Note: the PDK is modified. The flow below ran on ASAP7 with modified .lib files, in which the cells' delays, pin capacitances and power were randomly rescaled. The results are therefore not those of the original ASAP7. The other PDK files (.lef, .gds, wire RC) are unchanged.

## config.mk

```make
export PLATFORM = asap7
export DESIGN_NAME = match_event_counter_flat
export DESIGN_NICKNAME = d
export VERILOG_FILES = /design/src/rtl/match_event_counter_pkg.sv /design/src/rtl/match_event_counter_if.sv /design/src/rtl/match_event_counter_rise_edge_det.sv /design/src/rtl/match_event_counter.sv /design/src/flat_wrapper.sv
export SDC_FILE = /design/constraint.sdc
export NUM_CORES = 1
export LEC_CHECK = 0
export BC_NLDM_LIB_FILES = /design/modified/asap7sc7p5t_AO_RVT_FF_nldm_211120.lib /design/modified/asap7sc7p5t_INVBUF_RVT_FF_nldm_220122.lib /design/modified/asap7sc7p5t_OA_RVT_FF_nldm_211120.lib /design/modified/asap7sc7p5t_SIMPLE_RVT_FF_nldm_211120.lib /design/modified/asap7sc7p5t_SEQ_RVT_FF_nldm_220123.lib
export BUFFER_PORTS_ARGS = -buffer_cell BUFx2_ASAP7_75t_R
export CAP_MARGIN = 10
export CELL_PAD_IN_SITES_DETAIL_PLACEMENT = 0
export CELL_PAD_IN_SITES_GLOBAL_PLACEMENT = 1
export CORE_UTILIZATION = 51
export CORNER = BC
export DETAILED_ROUTE_END_ITERATION = 10
export GPL_ROUTABILITY_DRIVEN = 0
export PLACE_DENSITY_LB_ADDON = 0.12
export SLEW_MARGIN = 20
export SYNTH_ARGS = -nofsm -noshare
export SYNTH_HDL_FRONTEND = slang
export SYNTH_SLANG_ARGS = --single-unit
export TNS_END_PERCENT = 5
```

## constraint.sdc

```tcl
# times in ps, capacitances in fF
create_clock -name clk -period 475 [get_ports clk]
set_clock_uncertainty 10 [all_clocks]
set_input_delay 71.25 -clock clk [delete_from_list [all_inputs] [get_ports clk]]
set_output_delay 71.25 -clock clk [all_outputs]
set_load 2 [all_outputs]
```

## src/rtl/match_event_counter_pkg.sv

```systemverilog
// match_evt_pkg: shared types and default sizing for match_event_counter.
package match_evt_pkg;

  localparam int CNT_W_DEF   = 8;
  localparam int WIN_LEN_DEF = 16;

  typedef enum logic [1:0] {
    S_IDLE  = 2'd0,
    S_RUN   = 2'd1,
    S_FLUSH = 2'd2
  } state_t;

endpackage

```

## src/rtl/match_event_counter_if.sv

```systemverilog
// match_event_counter_if: report channel (valid/ready plus payload).
// master = counter side driving the report, slave = consumer side.
import match_evt_pkg::*;

interface match_event_counter_if #(
  parameter int CNT_W = CNT_W_DEF
);
  logic             rep_valid;
  logic             rep_ready;
  logic [CNT_W-1:0] rep_count;
  logic             rep_sat;
  logic             rep_partial;

  modport master (
    output rep_valid, rep_count, rep_sat, rep_partial,
    input  rep_ready
  );

  modport slave (
    input  rep_valid, rep_count, rep_sat, rep_partial,
    output rep_ready
  );
endinterface

```

## src/rtl/match_event_counter_rise_edge_det.sv

```systemverilog
// rise_edge_det: registers the previous input level and flags 0->1 steps.
// The previous value is tracked every cycle regardless of the caller's state.
module rise_edge_det (
  input  logic clk,
  input  logic rst,
  input  logic d,
  output logic rise
);
  logic prev;

  // previous-cycle level, cleared by reset so a high first sample is an edge
  always_ff @(posedge clk) begin
    if (rst) prev <= 1'b0;
    else     prev <= d;
  end

  assign rise = d & ~prev;
endmodule

```

## src/rtl/match_event_counter.sv

```systemverilog
// match_event_counter: counts rising edges of det_in per WIN_LEN-cycle window
// and hands each window's count out on a registered valid/ready channel.
// Optional feature: define MATCH_EVT_DROP_CNT_EN to add the drop_cnt output,
// which counts reports discarded because the previous one was still pending.
import match_evt_pkg::*;

module match_event_counter #(
  parameter int CNT_W   = CNT_W_DEF,
  parameter int WIN_LEN = WIN_LEN_DEF
) (
  input  logic clk,
  input  logic rst,
  input  logic det_in,
  input  logic en,
  match_event_counter_if.master rep
`ifdef MATCH_EVT_DROP_CNT_EN
  ,
  output logic [7:0] drop_cnt
`endif
);

  localparam int WIN_W = (WIN_LEN > 2) ? $clog2(WIN_LEN) : 1;
  localparam logic [WIN_W-1:0] WIN_LAST = WIN_W'(WIN_LEN - 1);
  localparam logic [CNT_W-1:0] ACC_MAX  = '1;

  state_t           state;
  logic [CNT_W-1:0] acc;
  logic [WIN_W-1:0] win;
  logic             sat;
  logic             evt;

  logic [CNT_W-1:0] acc_add;
  logic             sat_add;
  logic             rpt_fire;
  logic [CNT_W-1:0] rpt_count;
  logic             rpt_sat;
  logic             rpt_partial;
  logic             rpt_hold;

  rise_edge_det u_det (
    .clk  (clk),
    .rst  (rst),
    .d    (det_in),
    .rise (evt)
  );

  // accumulator next value: saturate at all-ones and latch the overflow flag
  always_comb begin
    acc_add = acc;
    sat_add = sat;
    if (evt) begin
      if (acc == ACC_MAX) sat_add = 1'b1;
      else                acc_add = acc + 1'b1;
    end
  end

  // report request: full window closes in RUN, partial one drains in FLUSH
  always_comb begin
    rpt_fire    = 1'b0;
    rpt_count   = acc_add;
    rpt_sat     = sat_add;
    rpt_partial = 1'b0;
    case (state)
      S_RUN: begin
        if (en && (win == WIN_LAST)) rpt_fire = 1'b1;
      end
      S_FLUSH: begin
        rpt_count   = acc;
        rpt_sat     = sat;
        rpt_partial = 1'b1;
        // an empty window that never advanced has nothing to report
        rpt_fire    = (win != '0) || (acc != '0);
      end
      default: ;
    endcase
  end

  // a pending, unaccepted report blocks any new one on this edge
  assign rpt_hold = rep.rep_valid & ~rep.rep_ready;

  // window FSM: accumulator, window counter and saturation flag
  always_ff @(posedge clk) begin
    if (rst) begin
      state <= S_IDLE;
      acc   <= '0;
      win   <= '0;
      sat   <= 1'b0;
    end else begin
      case (state)
        S_IDLE: begin
          acc <= '0;
          win <= '0;
          sat <= 1'b0;
          if (en) state <= S_RUN;
        end
        S_RUN: begin
          if (!en) begin
            // this cycle's event is dropped; window state kept for the flush
            state <= S_FLUSH;
          end else if (win == WIN_LAST) begin
            // window closes, next cycle is window cycle 0 with no gap
            acc <= '0;
            win <= '0;
            sat <= 1'b0;
          end else begin
            acc <= acc_add;
            sat <= sat_add;
            win <= win + 1'b1;
          end
        end
        S_FLUSH: begin
          acc   <= '0;
          win   <= '0;
          sat   <= 1'b0;
          state <= en ? S_RUN : S_IDLE;
        end
        default: state <= S_IDLE;
      endcase
    end
  end

  // report register: load when free or being accepted, drop when blocked
  always_ff @(posedge clk) begin
    if (rst) begin
      rep.rep_valid   <= 1'b0;
      rep.rep_count   <= '0;
      rep.rep_sat     <= 1'b0;
      rep.rep_partial <= 1'b0;
    end else if (rpt_fire && !rpt_hold) begin
      rep.rep_valid   <= 1'b1;
      rep.rep_count   <= rpt_count;
      rep.rep_sat     <= rpt_sat;
      rep.rep_partial <= rpt_partial;
    end else if (rep.rep_valid && rep.rep_ready) begin
      rep.rep_valid   <= 1'b0;
    end
  end

`ifdef MATCH_EVT_DROP_CNT_EN
  // count discarded reports, sticking at 255
  always_ff @(posedge clk) begin
    if (rst)                                      drop_cnt <= 8'd0;
    else if (rpt_fire && rpt_hold && drop_cnt != 8'hFF) drop_cnt <= drop_cnt + 8'd1;
  end
`endif

endmodule
```

## src/flat_wrapper.sv

```systemverilog
// flat-port wrapper written by rule: the top's interface ports become plain ports
module match_event_counter_flat 
#(
  parameter int CNT_W   = CNT_W_DEF,
  parameter int WIN_LEN = WIN_LEN_DEF
)
  (clk, rst, det_in, en, rep_rep_valid, rep_rep_count, rep_rep_sat, rep_rep_partial, rep_rep_ready);
  match_event_counter_if #(.CNT_W(CNT_W)) rep_i ();
  input  logic clk;
  input  logic rst;
  input  logic det_in;
  input  logic en;
  output wire logic [$bits(rep_i.rep_valid)-1:0] rep_rep_valid;
  output wire logic [$bits(rep_i.rep_count)-1:0] rep_rep_count;
  output wire logic [$bits(rep_i.rep_sat)-1:0] rep_rep_sat;
  output wire logic [$bits(rep_i.rep_partial)-1:0] rep_rep_partial;
  input wire logic [$bits(rep_i.rep_ready)-1:0] rep_rep_ready;
  assign rep_rep_valid = rep_i.rep_valid;
  assign rep_rep_count = rep_i.rep_count;
  assign rep_rep_sat = rep_i.rep_sat;
  assign rep_rep_partial = rep_i.rep_partial;
  assign rep_i.rep_ready = rep_rep_ready;
  match_event_counter #(.CNT_W(CNT_W), .WIN_LEN(WIN_LEN)) u_core (.clk(clk), .rst(rst), .det_in(det_in), .en(en), .rep(rep_i));
endmodule
```

## asap7_excerpts/config.mk

```make
# Excerpt of asap7/config.mk
# A value set with ?= is a default, which the design's own settings replace.
export DONT_USE_CELLS          = *x1p*_ASAP7* *xp*_ASAP7*
export DONT_USE_CELLS          += SDF* ICG*
export IO_PLACER_H             ?= M4
export IO_PLACER_V             ?= M5
export MIN_ROUTING_LAYER       ?= M2
export MIN_CLK_ROUTING_LAYER   ?= M4
export MAX_ROUTING_LAYER       ?= M7
```

## asap7_excerpts/tech.lef

```lef
# Excerpt of asap7/lef/asap7_tech_1x_201209.lef
LAYER M1
  TYPE ROUTING ;
  DIRECTION VERTICAL ;
  PITCH 0.036 ;
  WIDTH 0.018 ;
END M1
LAYER M2
  TYPE ROUTING ;
  DIRECTION HORIZONTAL ;
  WIDTH 0.018 ;
  PITCH 0.045 0.036 ;
END M2
LAYER M3
  TYPE ROUTING ;
  DIRECTION VERTICAL ;
  PITCH 0.036 ;
  WIDTH 0.018 ;
END M3
LAYER M4
  TYPE ROUTING ;
  DIRECTION HORIZONTAL ;
  PITCH 0.048 ;
  WIDTH 0.024 ;
END M4
LAYER M5
  TYPE ROUTING ;
  DIRECTION VERTICAL ;
  PITCH 0.048 ;
  WIDTH 0.024 ;
END M5
LAYER M6
  TYPE ROUTING ;
  DIRECTION HORIZONTAL ;
  PITCH 0.064 ;
  WIDTH 0.032 ;
END M6
LAYER M7
  TYPE ROUTING ;
  DIRECTION VERTICAL ;
  PITCH 0.064 ;
  WIDTH 0.032 ;
  TYPE ROUTING ;
  DIRECTION VERTICAL ;
END M7
# Excerpt of asap7/lef/asap7sc7p5t_28_R_1x_220121a.lef
SITE asap7sc7p5t
  CLASS CORE ;
  SIZE 0.054 BY 0.270 ;
END asap7sc7p5t
```

## asap7_excerpts/setRC.tcl

```tcl
# Excerpt of asap7/setRC.tcl
# Resistance in kohm and capacitance in fF, per um of wire. Final timing uses extracted values instead.
set_layer_rc -layer M2 -resistance 4.62311E-02 -capacitance 1.84542E-01
set_layer_rc -layer M3 -resistance 3.63251E-02 -capacitance 1.53955E-01
set_layer_rc -layer M4 -resistance 2.03083E-02 -capacitance 1.89434E-01
set_layer_rc -layer M5 -resistance 1.93005E-02 -capacitance 1.71593E-01
set_layer_rc -layer M6 -resistance 1.18619E-02 -capacitance 1.76146E-01
set_layer_rc -layer M7 -resistance 1.25311E-02 -capacitance 1.47030E-01
set_wire_rc -signal -resistance 3.23151E-02 -capacitance 1.73323E-01
set_wire_rc -clock -resistance 5.13971E-02 -capacitance 1.44549E-01
```

## asap7_excerpts/modified/cells.lib

```liberty
/* modified .lib: these are not the original PDK's values */
/* An excerpt, not the whole library; the values are the modified ones that the flow read. It holds,
   for a selection of cell families, the type with the most instances after synthesis of run 1. It
   also covers part of the worst setup path after layout of run 1. Some of that path's arcs have
   their delay table, with only the index points near the path's slews and loads. Of an arc's
   conditions, only those that set its delay on the path are kept. The other tables are samples, cut
   to their first index points. All files have the units and conditions of the first. Other cells,
   attributes and tables are omitted. */
/* /design/modified/asap7sc7p5t_AO_RVT_FF_nldm_211120.lib (modified) */
library (asap7sc7p5t_AO_RVT_FF_nldm_211120) {
  delay_model : table_lookup;
  capacitive_load_unit (1,ff);
  leakage_power_unit : "1pW";
  time_unit : "1ps";
  voltage_unit : "1V";
  nom_voltage : 0.77;
  lu_table_template (delay_template_7x7_x1) {
    variable_1 : input_net_transition;
    variable_2 : total_output_net_capacitance;
  }
  cell (AO21x1_ASAP7_75t_R) {
    area : 0.08748;
    leakage_power () {
      value : 54.9501;
    }
    pin (Y) {
      direction : output;
      function : "(A1 * A2) + (B)";
    }
    pin (A1) {
      direction : input;
      capacitance : 0.489806;
      rise_capacitance : 0.489806;
      fall_capacitance : 0.483162;
    }
    pin (A2) {
      direction : input;
      capacitance : 0.500997;
      rise_capacitance : 0.500997;
      fall_capacitance : 0.500861;
    }
    pin (B) {
      direction : input;
      capacitance : 0.501226;
      rise_capacitance : 0.495186;
      fall_capacitance : 0.501226;
    }
  }
  cell (AO32x1_ASAP7_75t_R) {
    area : 0.11664;
    pin (Y) {
      direction : output;
      function : "(A1 * A2 * A3) + (B1 * B2)";
      timing () {
        related_pin : "A3";
        timing_sense : positive_unate;
        timing_type : combinational;
        when : "(A1 * A2 * B1 * !B2)";
        cell_fall (delay_template_7x7_x1) {
          index_1 ("5, 10, 20");
          index_2 ("5.76, 11.52");
          values ( \
            "33.837, 46.7565", \
            "34.9833, 47.9128", \
            "37.2776, 50.1892" \
          );
        }
      }
    }
    pin (A1) {
      direction : input;
      capacitance : 0.439187;
      rise_capacitance : 0.435316;
      fall_capacitance : 0.439187;
    }
    pin (A2) {
      direction : input;
      capacitance : 0.371092;
      rise_capacitance : 0.371092;
      fall_capacitance : 0.368447;
    }
    pin (A3) {
      direction : input;
      capacitance : 0.408784;
      rise_capacitance : 0.408784;
      fall_capacitance : 0.405927;
    }
    pin (B1) {
      direction : input;
      capacitance : 0.383868;
      rise_capacitance : 0.383276;
      fall_capacitance : 0.383868;
    }
    pin (B2) {
      direction : input;
      capacitance : 0.35004;
      rise_capacitance : 0.35004;
      fall_capacitance : 0.345984;
    }
  }
}
/* /design/modified/asap7sc7p5t_INVBUF_RVT_FF_nldm_220122.lib (modified) */
library (asap7sc7p5t_INVBUF_RVT_FF_nldm_211120) {
  lu_table_template (delay_template_7x7_x1) {
    variable_1 : input_net_transition;
    variable_2 : total_output_net_capacitance;
  }
  power_lut_template (power_template_7x7_x1) {
    variable_1 : input_transition_time;
    variable_2 : total_output_net_capacitance;
  }
  cell (BUFx3_ASAP7_75t_R) {
    area : 0.08748;
    leakage_power () {
      value : 80.8883;
    }
    pin (Y) {
      direction : output;
      function : "A";
      timing () {
        related_pin : "A";
        timing_sense : positive_unate;
        timing_type : combinational;
        cell_rise (delay_template_7x7_x1) {
          index_1 ("5, 10, 20");
          index_2 ("1.44, 2.88, 5.76");
          values ( \
            "12.643, 14.4651, 17.6237", \
            "14.3093, 16.1076, 19.2542", \
            "17.2498, 19.0696, 22.2299" \
          );
        }
      }
    }
    pin (A) {
      direction : input;
      capacitance : 0.679643;
      rise_capacitance : 0.679499;
      fall_capacitance : 0.679643;
    }
  }
  cell (INVx1_ASAP7_75t_R) {
    area : 0.04374;
    leakage_power () {
      value : 23.4837;
    }
    pin (Y) {
      direction : output;
      function : "!A";
      timing () {
        related_pin : "A";
        timing_sense : negative_unate;
        timing_type : combinational;
        cell_rise (delay_template_7x7_x1) {
          index_1 ("5, 10, 20");
          index_2 ("0.72, 1.44");
          values ( \
            "7.05284, 9.73459", \
            "9.05991, 12.0182", \
            "11.9003, 15.8298" \
          );
        }
      }
      internal_power () {
        related_pin : "A";
        rise_power (power_template_7x7_x1) {
          index_1 ("5, 10, 20");
          index_2 ("0.72, 1.44");
          values ( \
            "0.176409, 0.181685", \
            "0.169851, 0.173027", \
            "0.172142, 0.173383" \
          );
        }
      }
    }
    pin (A) {
      direction : input;
      capacitance : 0.608507;
      rise_capacitance : 0.608473;
      fall_capacitance : 0.608507;
    }
  }
}
/* /design/modified/asap7sc7p5t_OA_RVT_FF_nldm_211120.lib (modified) */
library (asap7sc7p5t_OA_RVT_FF_nldm_211120) {
  lu_table_template (delay_template_7x7_x1) {
    variable_1 : input_net_transition;
    variable_2 : total_output_net_capacitance;
  }
  cell (OAI21x1_ASAP7_75t_R) {
    area : 0.11664;
    leakage_power () {
      value : 49.4503;
    }
    pin (Y) {
      direction : output;
      function : "(!A1 * !A2) + (!B)";
      timing () {
        related_pin : "A1";
        timing_sense : negative_unate;
        timing_type : combinational;
        cell_rise (delay_template_7x7_x1) {
          index_1 ("5, 10");
          index_2 ("0.72, 1.44, 2.88");
          values ( \
            "7.09041, 8.87224, 12.3197", \
            "8.49045, 10.2443, 13.7023" \
          );
        }
      }
    }
    pin (A1) {
      direction : input;
      capacitance : 1.4127;
      rise_capacitance : 1.4127;
      fall_capacitance : 1.39641;
    }
    pin (A2) {
      direction : input;
      capacitance : 1.22997;
      rise_capacitance : 1.22848;
      fall_capacitance : 1.22997;
    }
    pin (B) {
      direction : input;
      capacitance : 1.57193;
      rise_capacitance : 1.57123;
      fall_capacitance : 1.57193;
    }
  }
}
/* /design/modified/asap7sc7p5t_SIMPLE_RVT_FF_nldm_211120.lib (modified) */
library (asap7sc7p5t_SIMPLE_RVT_FF_nldm_250407) {
  lu_table_template (delay_template_7x7) {
    variable_1 : input_net_transition;
    variable_2 : total_output_net_capacitance;
  }
  power_lut_template (power_template_7x7) {
    variable_1 : input_transition_time;
    variable_2 : total_output_net_capacitance;
  }
  cell (AND3x1_ASAP7_75t_R) {
    area : 0.08748;
    cell_leakage_power : 47.0721;
    leakage_power () {
      value : 47.0721;
    }
    pin (Y) {
      direction : output;
      function : "(A * B * C)";
    }
    pin (A) {
      direction : input;
      capacitance : 0.607589;
      rise_capacitance : 0.606752;
      fall_capacitance : 0.607589;
    }
    pin (B) {
      direction : input;
      capacitance : 0.569576;
      rise_capacitance : 0.569576;
      fall_capacitance : 0.559187;
    }
    pin (C) {
      direction : input;
      capacitance : 0.600238;
      rise_capacitance : 0.600238;
      fall_capacitance : 0.589135;
    }
  }
  cell (AND4x1_ASAP7_75t_R) {
    area : 0.10206;
    pin (Y) {
      direction : output;
      function : "(A * B * C * D)";
      timing () {
        related_pin : "D";
        timing_sense : positive_unate;
        timing_type : combinational;
        cell_fall (delay_template_7x7) {
          index_1 ("40, 80, 160");
          index_2 ("1.44, 2.88, 5.76");
          values ( \
            "24.5061, 28.3901, 35.6504", \
            "30.9068, 34.8725, 42.1362", \
            "39.7213, 43.888, 51.2665" \
          );
        }
      }
    }
    pin (A) {
      direction : input;
      capacitance : 0.611559;
      rise_capacitance : 0.610441;
      fall_capacitance : 0.611559;
    }
    pin (B) {
      direction : input;
      capacitance : 0.570889;
      rise_capacitance : 0.570889;
      fall_capacitance : 0.561084;
    }
    pin (C) {
      direction : input;
      capacitance : 0.569263;
      rise_capacitance : 0.569263;
      fall_capacitance : 0.558588;
    }
    pin (D) {
      direction : input;
      capacitance : 0.585952;
      rise_capacitance : 0.585952;
      fall_capacitance : 0.574599;
    }
  }
  cell (NAND2x1_ASAP7_75t_R) {
    area : 0.08748;
    cell_leakage_power : 48.195;
    leakage_power () {
      value : 48.195;
    }
    pin (Y) {
      direction : output;
      function : "(!A) + (!B)";
    }
    pin (A) {
      direction : input;
      capacitance : 0.917133;
      rise_capacitance : 0.917133;
      fall_capacitance : 0.888513;
    }
    pin (B) {
      direction : input;
      capacitance : 0.918467;
      rise_capacitance : 0.917099;
      fall_capacitance : 0.918467;
    }
  }
  cell (NAND2x2_ASAP7_75t_R) {
    area : 0.1458;
    pin (Y) {
      direction : output;
      function : "(!A) + (!B)";
      timing () {
        related_pin : "A";
        timing_sense : negative_unate;
        timing_type : combinational;
        cell_rise (delay_template_7x7) {
          index_1 ("10, 20");
          index_2 ("1.44, 2.88, 5.76");
          values ( \
            "11.0314, 13.4266, 18.0775", \
            "14.4257, 17.2928, 22.1449" \
          );
        }
      }
    }
    pin (A) {
      direction : input;
      capacitance : 1.78423;
      rise_capacitance : 1.78423;
      fall_capacitance : 1.73076;
    }
    pin (B) {
      direction : input;
      capacitance : 1.8885;
      rise_capacitance : 1.88526;
      fall_capacitance : 1.8885;
    }
  }
  cell (NOR2x1_ASAP7_75t_R) {
    area : 0.08748;
    cell_leakage_power : 21.5603;
    leakage_power () {
      value : 21.5603;
    }
    pin (Y) {
      direction : output;
      function : "(!A * !B)";
      timing () {
        related_pin : "A";
        timing_sense : negative_unate;
        timing_type : combinational;
        cell_rise (delay_template_7x7) {
          index_1 ("5, 10");
          index_2 ("0.72, 1.44, 2.88");
          values ( \
            "6.10934, 7.81028, 11.1371", \
            "7.20671, 8.96194, 12.3054" \
          );
        }
      }
    }
    pin (A) {
      direction : input;
      capacitance : 1.11123;
      rise_capacitance : 1.07381;
      fall_capacitance : 1.11123;
    }
    pin (B) {
      direction : input;
      capacitance : 1.12627;
      rise_capacitance : 1.12627;
      fall_capacitance : 1.12427;
    }
  }
  cell (OR3x1_ASAP7_75t_R) {
    area : 0.08748;
    cell_leakage_power : 36.4034;
    leakage_power () {
      value : 36.4034;
    }
    pin (Y) {
      direction : output;
      function : "(A) + (B) + (C)";
      internal_power () {
        related_pin : "C";
        rise_power (power_template_7x7) {
          index_1 ("5, 10, 20");
          index_2 ("0.72, 1.44");
          values ( \
            "0.405898, 0.419181", \
            "0.395793, 0.406355", \
            "0.386315, 0.39576" \
          );
        }
      }
    }
    pin (A) {
      direction : input;
      capacitance : 0.529493;
      rise_capacitance : 0.529493;
      fall_capacitance : 0.528498;
    }
    pin (B) {
      direction : input;
      capacitance : 0.496681;
      rise_capacitance : 0.487183;
      fall_capacitance : 0.496681;
    }
    pin (C) {
      direction : input;
      capacitance : 0.523477;
      rise_capacitance : 0.512862;
      fall_capacitance : 0.523477;
    }
  }
  cell (OR4x1_ASAP7_75t_R) {
    area : 0.10206;
    pin (Y) {
      direction : output;
      function : "(A) + (B) + (C) + (D)";
      timing () {
        related_pin : "B";
        timing_sense : positive_unate;
        timing_type : combinational;
        cell_fall (delay_template_7x7) {
          index_1 ("40, 80");
          index_2 ("0.72, 1.44, 2.88");
          values ( \
            "27.9153, 30.627, 34.9717", \
            "33.4473, 36.2141, 40.6674" \
          );
        }
      }
    }
    pin (A) {
      direction : input;
      capacitance : 0.532113;
      rise_capacitance : 0.532113;
      fall_capacitance : 0.530858;
    }
    pin (B) {
      direction : input;
      capacitance : 0.497052;
      rise_capacitance : 0.487737;
      fall_capacitance : 0.497052;
    }
    pin (C) {
      direction : input;
      capacitance : 0.495991;
      rise_capacitance : 0.485729;
      fall_capacitance : 0.495991;
    }
    pin (D) {
      direction : input;
      capacitance : 0.510659;
      rise_capacitance : 0.499503;
      fall_capacitance : 0.510659;
    }
  }
  cell (XNOR2x1_ASAP7_75t_R) {
    area : 0.17496;
    cell_leakage_power : 95.8529;
    leakage_power () {
      value : 95.8529;
    }
    pin (Y) {
      direction : output;
      function : "(A * B) + (!A * !B)";
      timing () {
        related_pin : "A";
        timing_sense : non_unate;
        timing_type : combinational;
        cell_rise (delay_template_7x7) {
          index_1 ("5, 10, 20");
          index_2 ("0.72, 1.44, 2.88");
          values ( \
            "11.8614, 15.0308, 21.1213", \
            "14.3705, 17.4802, 23.5656", \
            "18.3322, 22.1872, 28.6898" \
          );
        }
      }
    }
    pin (A) {
      direction : input;
      capacitance : 1.73166;
      rise_capacitance : 1.68568;
      fall_capacitance : 1.73166;
    }
    pin (B) {
      direction : input;
      capacitance : 1.75022;
      rise_capacitance : 1.7355;
      fall_capacitance : 1.75022;
    }
  }
}
/* /design/modified/asap7sc7p5t_SEQ_RVT_FF_nldm_220123.lib (modified) */
library (asap7sc7p5t_SEQ_RVT_FF_nldm_220123) {
  lu_table_template (delay_template_7x7) {
    variable_1 : input_net_transition;
    variable_2 : total_output_net_capacitance;
  }
  power_lut_template (passive_power_template_7x1) {
    variable_1 : input_transition_time;
  }
  cell (DFFHQNx1_ASAP7_75t_R) {
    area : 0.2916;
    leakage_power () {
      value : 99.4607;
    }
    pin (QN) {
      direction : output;
      function : "IQN";
      timing () {
        related_pin : "CLK";
        timing_sense : non_unate;
        timing_type : rising_edge;
        cell_fall (delay_template_7x7) {
          index_1 ("20, 40");
          index_2 ("5.76, 11.52");
          values ( \
            "78.1735, 99.3278", \
            "83.7787, 104.918" \
          );
        }
      }
    }
    pin (CLK) {
      direction : input;
      capacitance : 0.391508;
      rise_capacitance : 0.388087;
      fall_capacitance : 0.391508;
      internal_power () {
        when : "(!D * !QN)";
        fall_power (passive_power_template_7x1) {
          index_1 ("5, 10");
          values ( \
            "0.686142, 0.680603" \
          );
        }
      }
    }
    pin (D) {
      direction : input;
      capacitance : 0.466012;
      rise_capacitance : 0.466012;
      fall_capacitance : 0.464442;
    }
    ff (IQN,IQNN) {
      clocked_on : "CLK";
      next_state : "!D";
    }
  }
}
```

Results with the modified .lib:
==> The excerpt's cells in the synthesized netlist of run 1 <==
{ "synth_cells_by_type": {"columns": ["lib_cell", "count", "area_um2"], "rows": [
  ["DFFHQNx1", 27, 7.873],
  ["INVx1", 21, 0.919],
  ["OR3x1", 15, 1.312],
  ["OR4x1", 10, 1.021],
  ["AND3x1", 9, 0.787],
  ["AO21x1", 9, 0.787],
  ["OAI21x1", 7, 0.816],
  ["NOR2x1", 7, 0.612],
  ["AND4x1", 6, 0.612],
  ["NAND2x1", 6, 0.525],
  ["BUFx3", 5, 0.437],
  ["NAND2x2", 2, 0.292],
  ["AO32x1", 2, 0.233],
  ["XNOR2x1", 1, 0.175],
  ["other types (24)", 56, 7.130],
  ["total", 183, 23.532]
]} }

==> Cell delays on the worst setup path of the routed design of run 1 <==
With extracted wires. A load is pins plus wire; the timer also models wire resistance, so a delay can differ from the table's value at that load.
{ "layout_path_start": {"kind": "reg-to-reg", "launch_clk_at_ps": 38.2} }
{ "layout_path_arcs": {"columns": ["lib_cell", "pins", "edges", "input_wire_delay_ps", "input_slew_ps", "load_cap_fF", "arc_delay_ps"], "rows": [
  ["DFFHQNx1", "CLK to QN", "rise to fall", 0.0, 29.9, 9.03, 92.5],
  ["AND4x1", "D to Y", "fall to fall", 0.9, 80.5, 3.62, 36.5],
  ["OR3x1", "C to Y", "fall to fall", 0.6, 23.5, 1.13, 22.0],
  ["AO32x1", "A3 to Y", "fall to fall", 0.0, 10.8, 9.31, 41.8],
  ["OR4x1", "B to Y", "fall to fall", 1.0, 51.0, 1.89, 33.4],
  ["NAND2x2", "A to Y", "fall to rise", 0.2, 15.6, 0.58, 11.3]
]} }
{ "layout_path_end": {"arrival_time_ps": 278.6, "required_time_ps": 492.8, "setup_slack_ps": 214.2} }

Results with the modified .lib:
==> parameters.txt, run 1 <==
Parameter                              Value

Outcome
  Status ... finished clean

Cells and area
  Flip-flop and latch area ... 7.873 um2
  Fillers ... 249
  Final layout net count ... 195
  Antenna cell count ... 0
  Multi-input gate area in the final layout ... 13.25 um2
  P&R area growth vs syn ... 5.763%
  Layout cell share with drive strength beyond 1 ... 0.2593
  Final cell count without fillers ... 237

Floorplanning
  Die Footprint ... 77.30 um2
  Count of standard-cell rows ... 24
  Die height ... 8.792 um
  Initial standard-cell utilization of the core ... 0.5380
  X dimension of the die ... 8.792 um
  Number of ports placed on the die boundary ... 16
  Std-Cell Core Area ... 43.74 um2

Critical path
  Required time of the critical path ... 493 ps
  Startpoint type of the worst setup path ... register
  Arrival time of the worst setup path ... 279 ps
  RR Endpoint ... u_core.rep.rep_count[1]
  Worst Setup Path Type ... reg -> reg
  Length in cells of the worst reg-to-reg path ... 5
  Worst Setup EP ... u_core.rep.rep_count[1]
  Setup slack of the most critical reg-to-reg path ... 214 ps
  CP startpoint ... u_core.acc[5]
  Startpoint of the lowest-slack register-to-register path ... u_core.acc[5]
  Worst Setup End Kind ... register
  Maximum fanout count along the critical path ... 11

STA
  Fmax ... 3834 MHz
  Final clock period utilization by the worst path ... 0.5491
  Unrepaired setup endpoints after global routing ... false
  Final-report max-slew violation count ... 0
  Worst-margin pin slew ... 93.91 ps
  Hold_ws ... 31.03 ps
  Final count of negative-setup-slack endpoints ... 0
  Total Negative Setup Slacks ... 0 ps
  Worst Setup Slack, final ... 214.2 ps
  Relative slew slack ... 0.7065
  Final hold violations ... 0
  Clock period minus worst slack ... 260.8 ps

Synth
  Seq cells post-synth ... 27
  Proportion of netlist area held by the largest area contributor ... 0.3346
  Share of synthesized registers carrying an async set or reset ... 0
  Syn. warnings ... 1
  Synthesized instance count ... 183
  Post-synthesis net count ... 188
  Post-synthesis sequential area ratio ... 0.3346
  Cell types with the highest counts after synthesis ... 27 x DFFHQNx1, 21 x INVx1, 15 x OR3x1, 10 x OR4x1
  Cell Area, Synth ... 23.53 um2
  Most common flop cell mapped by yosys ... DFFHQNx1
  Most area-consuming cells after synthesis ... DFFHQNx1 33%, OR3x1 5.6%, OR4x1 4.3%, INVx1 3.9%, OAI21x1 3.5%
  Average cell area after synthesis ... 0.1286 um2
  Netlist cell types ... 38
  Dominant cell by count in the synthesized netlist ... DFFHQNx1
  Cell type with the largest total area after synthesis ... DFFHQNx1

Global routing
  Wire length of the first global-routing pass ... 682 um
  Tot GR Track Use ... 0.06758
  Overflow left after global routing ... 0
  Number of global-route vias before repair ... 1511
  Maximum number of pins on one net before global-route repair ... 15

Drt
  Antenna viol nets, final ... 0
  Via density per instance ... 6.941
  Remaining DRCs ... 0
  Routed wirelength normalized by instance count ... 1.700 um
  TritonRoute pass-1 iters ... 3
  Total detailed-routing wirelength ... 403 um
  First DRT Iteration DRCs ... 43
  Count of vias placed by the detailed router ... 1645

Clocking
  Post-CTS repair timing setup buffer count ... 0
  Number of CTS-inserted buffers ... 3
  Number of clock sinks ... 27
  Number of buffers inserted by hold repair at cts ... 0
  Clock slew at the register clock pins of the worst setup and hold paths ... 31 ps
  CTS root buffer ... BUFx2
  Clock Path Buffers ... 2
  Resized Gates After CTS ... 0
  Clock insertion delay at the later pin of the skew report ... 39 ps
  CTS tree ... done
  Depth of the CTS H-tree ... 1

Placed design
  Worst slack, placed ... 213.2 ps
  Instance count after placement with tap cells included ... 233
  Detail Placement HPWL ... 299.7 um
  Count of buffers inserted at the top-level ports ... 15

Power and ir drop
  Overall power ... 122.1 uW
  Power per cell area ... 4908 mW/mm2
  Peak VDD IR ... 1006 uV
  Lkg Pwr ... 0.009269 uW

Flow run
  Max-cap viol count ... 0

Worst hold path
  Path class of the lowest-slack min-delay path ... in -> reg
## state kept, by name, summed over array words and instances (netlist names)
register,cells
u_core.acc,8
u_core.rep.rep_count,8
u_core.rep.rep_partial,1
u_core.rep.rep_sat,1
u_core.rep.rep_valid,1
u_core.sat,1
u_core.state,2
u_core.u_det.prev,1
u_core.win,4
## where the power goes
group | switching (uW) | internal, uW | total, uW
Combinational | 6.33 | 4.05 | 10.4
Sequential | 1.14 | 80.6 | 81.7
Clock | 21.7 | 8.37 | 30.1
## placed cells by master (no fill, tap or decap), types with 7 or more instances in the layout
master / instances
DFFHQNx1: 27
AND2x2: 8
AO21x1: 9
OR3x1: 15
BUFx2: 19
AND3x1: 9
NOR2x1: 7
OR4x1: 10
OAI21x1: 7
INVx1: 21
## cells by family (layout without fill, tap and decap cells)
logic type      count (synthesis)  after routing  synth area share
buf+inv                        35             41            0.1022
xor+xnor                        3              3           0.02107
flops                          27             27            0.3346
simple gates                   74             74            0.3129
compound gates                 44             44            0.2292
## area by class of cell
cell class | instances | share of cell area
clock buffers | 4 | 0.01172
inverters | 22 | 0.03925
multi-input cells | 121 | 0.5325
flip-flops and latches | 27 | 0.3163
well taps | 48 | 0.05624
repair buffers | 15 | 0.04394
## metrics by stage
step           instance area (um2)  utilization
2_1_floorplan                23.53            -
3_3_place_gp                 24.60       0.5623
3_5_place_dp                 24.60       0.5623
4_1_cts                      24.89       0.5690
5_1_grt                      24.89       0.5690
6_report                     24.89       0.5690
## critical path, cell delays in order (launching register included)
cell and delay (ps):
DFFHQNx1 93, AND4x1 36, OR3x1 22, AO32x1 42, OR4x1 33, NAND2x2 11
## per-layer routing
layer	GRT usage	routed length [um]	up-vias
M4	0.01448	33	10
M5	0.01908	7	0
M1	-	-	659
M6	0	0	0
M2	0.1669	178	876
M7	0	0	-
M3	0.1270	184	100
## worst min path at each step
stage,cells after the start,startpoint,to
floorplan,1,u_core.sat,u_core.sat
global placement,1,u_core.sat,u_core.sat
detailed placement,1,u_core.sat,u_core.sat
CTS,2,det_in,u_core.u_det.prev
global route,2,det_in,u_core.u_det.prev
finish,2,det_in,u_core.u_det.prev
(Power assumes the default switching activity.)
==> inputs of run 2 (changes only) <==
--- a/config.mk
+++ b/config.mk
@@ -5,12 +5,13 @@
 export SDC_FILE = /design/constraint.sdc
 export NUM_CORES = 1
 export LEC_CHECK = 0
+export ABC_AREA = 1
 export BC_NLDM_LIB_FILES = /design/modified/asap7sc7p5t_AO_RVT_FF_nldm_211120.lib /design/modified/asap7sc7p5t_INVBUF_RVT_FF_nldm_220122.lib /design/modified/asap7sc7p5t_OA_RVT_FF_nldm_211120.lib /design/modified/asap7sc7p5t_SIMPLE_RVT_FF_nldm_211120.lib /design/modified/asap7sc7p5t_SEQ_RVT_FF_nldm_220123.lib
 export BUFFER_PORTS_ARGS = -buffer_cell BUFx2_ASAP7_75t_R
 export CAP_MARGIN = 10
 export CELL_PAD_IN_SITES_DETAIL_PLACEMENT = 0
 export CELL_PAD_IN_SITES_GLOBAL_PLACEMENT = 1
-export CORE_UTILIZATION = 51
+export CORE_UTILIZATION = 47
 export CORNER = BC
 export DETAILED_ROUTE_END_ITERATION = 10
 export GPL_ROUTABILITY_DRIVEN = 0
==> constraint.sdc (replaced) <==
# times in ps, capacitances in fF
create_clock -name clk -period 240 [get_ports clk]
set_clock_uncertainty 10 [all_clocks]
set_input_delay 36 -clock clk [delete_from_list [all_inputs] [get_ports clk]]
set_output_delay 36 -clock clk [all_outputs]
set_load 2 [all_outputs]
Results with the modified .lib:
==> run 2 against run 1 <==
Total power up 110%. Largest power group unchanged. Via count decreased by 2.4%. Highest routed layer unchanged. Final area rose by 10%. Critical endpoint is now u_core.rep.rep_partial. Sequential share of layout area down 2.9 points. Largest cell class unchanged.
==> parameters.txt, run 2 <==
Parameter                              Value

Outcome
  Status ... finished clean

Cells and area
  Final cell count without fillers ... 276 (+16%)
  Post-route design area ... 27.41 um2 (+10%)
  Antenna cell count ... 0 (unchanged)
  Leading cell type in the layout, fill and taps excluded ... INVx1
  Fillers ... 292 (+17%)
  P&R area growth vs syn ... 13.80%
  Layout cell share with drive strength beyond 1 ... 0.3080 (+0.04878)
  Util after Layout ... 0.5478 (-0.02121)
  Final layout net count ... 230 (+18%)
  Registers with the highest flip-flop counts ... u_core.acc (8), u_core.rep.rep_count (8), u_core.win (4)
  Most frequent cells in the layout ... 29 x INVx1, 27 x DFFHQNx1, 23 x NAND2x1, 23 x AOI21x1, 22 x BUFx2

Worst hold path
  Path class of the lowest-slack min-delay path ... in -> reg

Clocking
  Clock Path Buffers ... 2 (unchanged)
  CTS root buffer ... BUFx2
  Number of clock sinks ... 27 (unchanged)
  Clock slew at the register clock pins of the worst setup and hold paths ... 31 ps (about the same)
  Resized Gates After CTS ... 0 (unchanged)
  CTS tree ... done
  Number of CTS-inserted buffers ... 3 (unchanged)
  Depth of the CTS H-tree ... 1 (unchanged)
  Post-CTS repair timing setup buffer count ... 0 (unchanged)
  Clock insertion delay at the later pin of the skew report ... 40 ps (about the same)

Power and ir drop
  Part of the power in the clock network ... 0.241 (-0.005)
  Net switching fraction of the power ... 0.2554 (+0.01665)
  P_sw ... 64.43 uW (+120%)
  Sequential share of power ... 0.647 (-0.022)
  Overall power ... 252.3 uW (+110%)
  Lkg Pwr ... 0.01111 uW (+20%)
  Internal power component ... 187.9 uW (+100%)
  Power per cell area ... 9205 mW/mm2 (+88%)
  Power share of the combinational group ... 0.112 (+0.027)
  Peak VDD IR ... 2033 uV (+100%)

Global routing
  Overflow left after global routing ... 0 (unchanged)
  Number of global-route vias before repair ... 1543 (+2.1%)
  Wire length of the first global-routing pass ... 705 um (+3.4%)
  Maximum number of pins on one net before global-route repair ... 15 (unchanged)
  Tot GR Track Use ... 0.06353 (-0.004049)

Critical path
  Worst Setup End Kind ... register
  Required time of the critical path ... 258 ps (-235 ps)
  Maximum fanout count along the critical path ... 7 (-4)
  Worst Setup Path Type ... reg -> reg
  Startpoint type of the worst setup path ... register
  Arrival time of the worst setup path ... 234 ps (-45 ps)

Flow run
  Max-cap viol count ... 0 (unchanged)

Drt
  Total detailed-routing wirelength ... 408 um (+1.2%)
  First DRT Iteration DRCs ... 29 (-33%)
  Count of vias placed by the detailed router ... 1606 (-2.4%)
  Routed wirelength normalized by instance count ... 1.478 um (-13%)
  TritonRoute pass-1 iters ... 2 (-1)
  Remaining DRCs ... 0 (unchanged)
  Antenna viol nets, final ... 0 (unchanged)
  Via density per instance ... 5.819 (-16%)

STA
  Clock period minus worst slack ... 215.6 ps (-45.17 ps)
  Total Negative Setup Slacks ... 0 ps (unchanged)
  Fmax ... 4637 MHz (+21%)
  Relative slew slack ... 0.8162 (+0.1097)
  Unrepaired setup endpoints after global routing ... false
  Final hold violations ... 0 (unchanged)
  Worst-margin pin slew ... 58.82 ps (-35.09 ps)
  Final-report max-slew violation count ... 0 (unchanged)
  Final clock period utilization by the worst path ... 0.8985 (+0.3494)
  Final count of negative-setup-slack endpoints ... 0 (unchanged)

Floorplanning
  X dimension of the die ... 9.158 um (+4.2%)
  Die Footprint ... 83.87 um2 (+8.5%)
  Initial standard-cell utilization of the core ... 0.4813 (-0.05665)
  Die height ... 9.158 um (+4.2%)
  Std-Cell Core Area ... 50.04 um2 (+14%)
  Number of ports placed on the die boundary ... 16 (unchanged)
  Count of standard-cell rows ... 26 (+8.3%)

Synth
  Syn. warnings ... 1 (unchanged)
  Netlist cell types ... 27 (-29%)
  Most common flop cell mapped by yosys ... DFFHQNx1
  Cell type with the largest total area after synthesis ... DFFHQNx1
  Post-synthesis sequential area ratio ... 0.3269 (-0.007696)
  Proportion of netlist area held by the largest area contributor ... 0.3269 (-0.007696)
  Seq cells post-synth ... 27 (unchanged)
  Post-synthesis net count ... 205 (+9.0%)
  Share of synthesized registers carrying an async set or reset ... 0 (unchanged)
  Cell Area, Synth ... 24.09 um2 (+2.4%)
  Most area-consuming cells after synthesis ... DFFHQNx1 33%, AOI21x1 11%, OAI21x1 8.7%, NAND2x1 8.4%, NOR2x1 6.9%
  Synthesized instance count ... 200 (+9.3%)
  Cell types with the highest counts after synthesis ... 29 x INVx1, 27 x DFFHQNx1, 23 x AOI21x1, 23 x NAND2x1, 19 x NOR2x1
  Dominant cell by count in the synthesized netlist ... INVx1
  Average cell area after synthesis ... 0.1204 um2 (-6.3%)

Placed design
  Count of buffers inserted at the top-level ports ... 15 (unchanged)
  Instance count after placement with tap cells included ... 269 (+15%)
  Cell area after placement ... 26.90 um2 (+9.4%)
  Detail Placement HPWL ... 338.1 um (+13%)
[run 2: area by class of cell]
| type | instances | area [um2] | share of cell area |
|---|---|---|---|
| Clock buffer | 4 | 0.2916 | 0.01064 |
| Timing Repair Buffer | 28 | 2.245 | 0.08191 |
| Inverter | 33 | 1.531 | 0.05585 |
| Multi-Input combinational cell | 132 | 13.95 | 0.5090 |
| Tap cell | 52 | 1.516 | 0.05532 |
| Sequential cell | 27 | 7.873 | 0.2872 |
[run 2: per-stage QoR]
stage	hold slack [ps]	setup WS (ps)
2_1_floorplan	24.81	31.27
3_3_place_gp	39.36	27.68
3_5_place_dp	39.63	25.16
4_1_cts	1.317	24.63
5_1_grt	0.4650	15.27
6_report	2.292	24.35
[run 2: logic make-up (layout without fill, tap and decap cells)]
family | Yosys count | count (layout) | synth area share
AOI/OAI and AO/OA | 64 | 64 | 0.3039
buffers and inverters | 41 | 65 | 0.09383
DFF | 27 | 27 | 0.3269
and+or+nand+nor | 68 | 68 | 0.2754
[run 2: final timing paths]
kind                                          from                     end  slack [ps]  cells past startpoint
worst max-delay path                 u_core.win[0]  u_core.rep.rep_partial          24                      7
worst min-delay path                            en         u_core.state[0]           2                      2
worst max register to register       u_core.win[0]  u_core.rep.rep_partial          24                      7
worst min register to register  u_core.rep.rep_sat      u_core.rep.rep_sat          51                      3
[run 2: power groups by stage]
stage                     Clock [uW]  Combinational, uW  Sequential, uW
after global routing            65.4               30.0             164
after global placement             0               27.4             169
after CTS                       62.6               28.6             163
after floorplan                    0               23.1             169
final                           60.7               28.4             163
after detailed placement           0               27.7             170
[run 2: critical path, stage by stage, from the launching register on]
cell and delay, ps:
DFFHQNx1 77, NAND2x1 24, NOR2x1 13, AO31x2 15, AOI21x1 18, BUFx3 27
OAI21x1 9, AOI21x1 9
[run 2: layer usage]
layer / up-vias / wire, um / global-route usage / part of all wire
M1: 686 / - / - / -
M2: 863 / 184 / 0.1579 / 0.45
M3: 53 / 193 / 0.1210 / 0.47
M4: 4 / 25 / 0.01437 / 0.061
M5: 0 / 4 / 0.01351 / 0.0098
M6: 0 / 0 / 0 / 0
M7: - / 0 / 0 / 0
[run 2: repair_timing]
item	CTS	global route
setup endpoints to repair	0	0
hold endpoints to repair	8	0
hold buffers	3	0
==> inputs of run 3 (changes only) <==
--- a/config.mk
+++ b/config.mk
@@ -15,7 +15,9 @@
 export CORNER = BC
 export DETAILED_ROUTE_END_ITERATION = 10
 export GPL_ROUTABILITY_DRIVEN = 0
+export HOLD_SLACK_MARGIN = 15.0
 export PLACE_DENSITY_LB_ADDON = 0.12
+export SETUP_SLACK_MARGIN = 15.0
 export SLEW_MARGIN = 20
 export SYNTH_ARGS = -nofsm -noshare
 export SYNTH_HDL_FRONTEND = slang
==> constraint.sdc (replaced) <==
# times in ps, capacitances in fF
create_clock -name clk -period 240 [get_ports clk]
set_clock_uncertainty 10 [all_clocks]
set_input_delay 12 -clock clk [delete_from_list [all_inputs] [get_ports clk]]
set_output_delay 12 -clock clk [all_outputs]
set_load 2 [all_outputs]
Results with the modified .lib:
==> run 3 against run 2 <==
Flip-flop and latch count unchanged. Worst hold slack better by 13 ps. Routed wire length up 2.5%. Fmax up 0.41%. Critical endpoint is now u_core.rep.rep_count[0]. Largest power group unchanged.
==> parameters.txt, run 3 (same netlist as run 2, synthesis figures left out) <==
Parameter                              Value

Floorplanning
  X dimension of the die ... 9.158 um (unchanged)
  Die Footprint ... 83.87 um2 (unchanged)
  Die height ... 9.158 um (unchanged)
  Count of standard-cell rows ... 26 (unchanged)
  Std-Cell Core Area ... 50.04 um2 (unchanged)
  Initial standard-cell utilization of the core ... 0.4813 (unchanged)
  Number of ports placed on the die boundary ... 16 (unchanged)

Critical path
  Maximum fanout count along the critical path ... 7 (unchanged)
  Count of buffering cells on the critical path with inverters included ... 1 (unchanged)
  Required time of the critical path ... 258 ps (about the same)
  Top Family by Delay on Critical Path ... flip-flops
  Worst Setup End Kind ... register
  Arrival time of the worst setup path ... 233 ps (about the same)
  Startpoint type of the worst setup path ... register
  Cells along the critical path ... NAND2x1, NOR2x1, AO31x2, AOI21x1, BUFx3, OAI21x1, AOI21x1
  Crit path top cell by count ... AOI21x1
  Maximum cell stage delay along the critical path ... 79 ps (+2 ps)
  Worst Setup Path Type ... reg -> reg
  Highest-delay cell along the critical path ... DFFHQNx2

STA
  Fmax ... 4656 MHz (+0.41%)
  Final count of negative-setup-slack endpoints ... 0 (unchanged)
  Clock period minus worst slack ... 214.8 ps (-0.8704 ps)
  Total Negative Setup Slacks ... 0 ps (unchanged)
  Final hold violations ... 0 (unchanged)
  Final-report max-slew violation count ... 0 (unchanged)
  Unrepaired setup endpoints after global routing ... false
  Worst Setup Slack, final ... 25.22 ps (+0.8704 ps)
  Hold_ws ... 15.78 ps (+13.49 ps)
  Worst-margin pin slew ... 58.71 ps (-0.1011 ps)
  Relative slew slack ... 0.8165 (about the same)
  Final clock period utilization by the worst path ... 0.8949 (-0.003627)

Drt
  TritonRoute pass-1 iters ... 4 (+2)
  Antenna viol nets, final ... 0 (unchanged)
  Routed wirelength normalized by instance count ... 1.441 um (-2.5%)
  Count of vias placed by the detailed router ... 1638 (+2.0%)
  Total detailed-routing wirelength ... 418 um (+2.5%)
  Via density per instance ... 5.648 (-2.9%)
  Remaining DRCs ... 0 (unchanged)
  First DRT Iteration DRCs ... 29 (unchanged)

Placed design
  Count of buffers inserted at the top-level ports ... 15 (unchanged)
  Detail Placement HPWL ... 334.4 um (-1.1%)
  Worst slack, placed ... 23.38 ps (-1.779 ps)
  Cell area after placement ... 26.67 um2 (-0.87%)

Cells and area
  Post-route design area ... 28.37 um2 (+3.5%)
  Most frequent cells in the layout ... 35 x BUFx2, 29 x INVx1, 26 x DFFHQNx1
  Util after Layout ... 0.5670 (+0.01923)
  Leading cell type in the layout, fill and taps excluded ... BUFx2
  Final layout net count ... 244 (+6.1%)
  P&R area growth vs syn ... 17.80%
  Registers with the highest flip-flop counts ... u_core.acc (8), u_core.rep.rep_count (8), u_core.win (4)
  Fillers ... 278 (-4.8%)
  Antenna cell count ... 0 (unchanged)
  Layout cell share with drive strength beyond 1 ... 0.3529 (+0.04491)

Outcome
  Status ... finished clean

Clocking
  CTS root buffer ... BUFx2
  CTS tree ... done
  Clock slew at the register clock pins of the worst setup and hold paths ... 32 ps (about the same)
  Number of CTS-inserted buffers ... 3 (unchanged)
  Clock insertion delay at the later pin of the skew report ... 39 ps (about the same)
  Number of clock sinks ... 27 (unchanged)
  Clock Path Buffers ... 2 (unchanged)
  Depth of the CTS H-tree ... 1 (unchanged)

Global routing
  Number of global-route vias before repair ... 1616 (+4.7%)
  Maximum number of pins on one net before global-route repair ... 16 (+1)
  Tot GR Track Use ... 0.06531 (+0.001772)
  Overflow left after global routing ... 0 (unchanged)
  Wire length of the first global-routing pass ... 722 um (+2.4%)

Power and ir drop
  Lkg Pwr ... 0.01147 uW (+3.3%)
  Power per cell area ... 8963 mW/mm2 (-2.6%)
  Peak VDD IR ... 2059 uV (+1.3%)

Worst hold path
  Path class of the lowest-slack min-delay path ... in -> reg

Flow run
  Max-cap viol count ... 0 (unchanged)
==> run 3: changes by cell type in the layout (fill, tap and decap cells not counted) <==
cell / delta
INVx2: +1
DFFHQNx1: -1
DFFHQNx2: +1
BUFx3: +1
BUFx6f: -1
BUFx2: +13
==> run 3: routing by layer <==
| layer | up-vias | track usage | wire length, um |
|---|---|---|---|
| M7 | - | 0 | 0 |
| M4 | 10 | 0.01485 | 25 |
| M1 | 714 | - | - |
| M2 | 848 | 0.1575 | 183 |
| M6 | 0 | 0 | 0 |
| M3 | 66 | 0.1277 | 204 |
| M5 | 0 | 0.01502 | 5 |
==> run 3: repair_timing <==
item / in CTS / in global routing
hold buffers: 17 / 0
setup endpoints to repair: 0 / 5
hold endpoints to repair: 27 / 0
gates resized for setup: 0 / 1
setup buffers: 0 / 2
==> run 3: final cells by class <==
class                           count  area, um2  share of cell area
Inverter                           33      1.531             0.05396
Multi-Input combinational cell    132      13.95              0.4918
Clock inverter                      1    0.05832            0.002055
Timing Repair Buffer               42      3.208              0.1131
Tap cell                           52      1.516             0.05344
Clock buffer                        3     0.2187            0.007708
Sequential cell                    27      7.888              0.2780
==> run 3: path summary, 6_finish.rpt <==
check	cells past startpoint	slack (ps)	end	from
worst max-delay path	7	25	u_core.rep.rep_count[0]	u_core.win[0]
worst min-delay path	6	16	u_core.rep.rep_valid	rep_rep_ready
worst max register to register	7	25	u_core.rep.rep_count[0]	u_core.win[0]
worst min register to register	3	51	u_core.rep.rep_count[1]	u_core.rep.rep_count[1]
==> run 3: worst register-to-register path, stage by stage, from the launching register on <==
cell      delay [ps]
DFFHQNx2          79
NAND2x1           23
NOR2x1            12
AO31x2            15
AOI21x1           18
BUFx3             28
OAI21x1           10
AOI21x1           10
==> run 3: metrics by stage <==
| step | std cells | power (uW) |
|---|---|---|
| after floorplan | 200 | 192.5 |
| after global placement | 267 | 196.5 |
| after detailed placement | 267 | 196.9 |
| after CTS | 288 | 255.4 |
| after global routing | 290 | 261.4 |
| final | 290 | 254.3 |
==> run 3: where the power goes <==
part	internal (uW)	switching [uW]
clock network	14.3	44.7
logic	12.7	19.4
registers	161	2.04
total	188	66.2
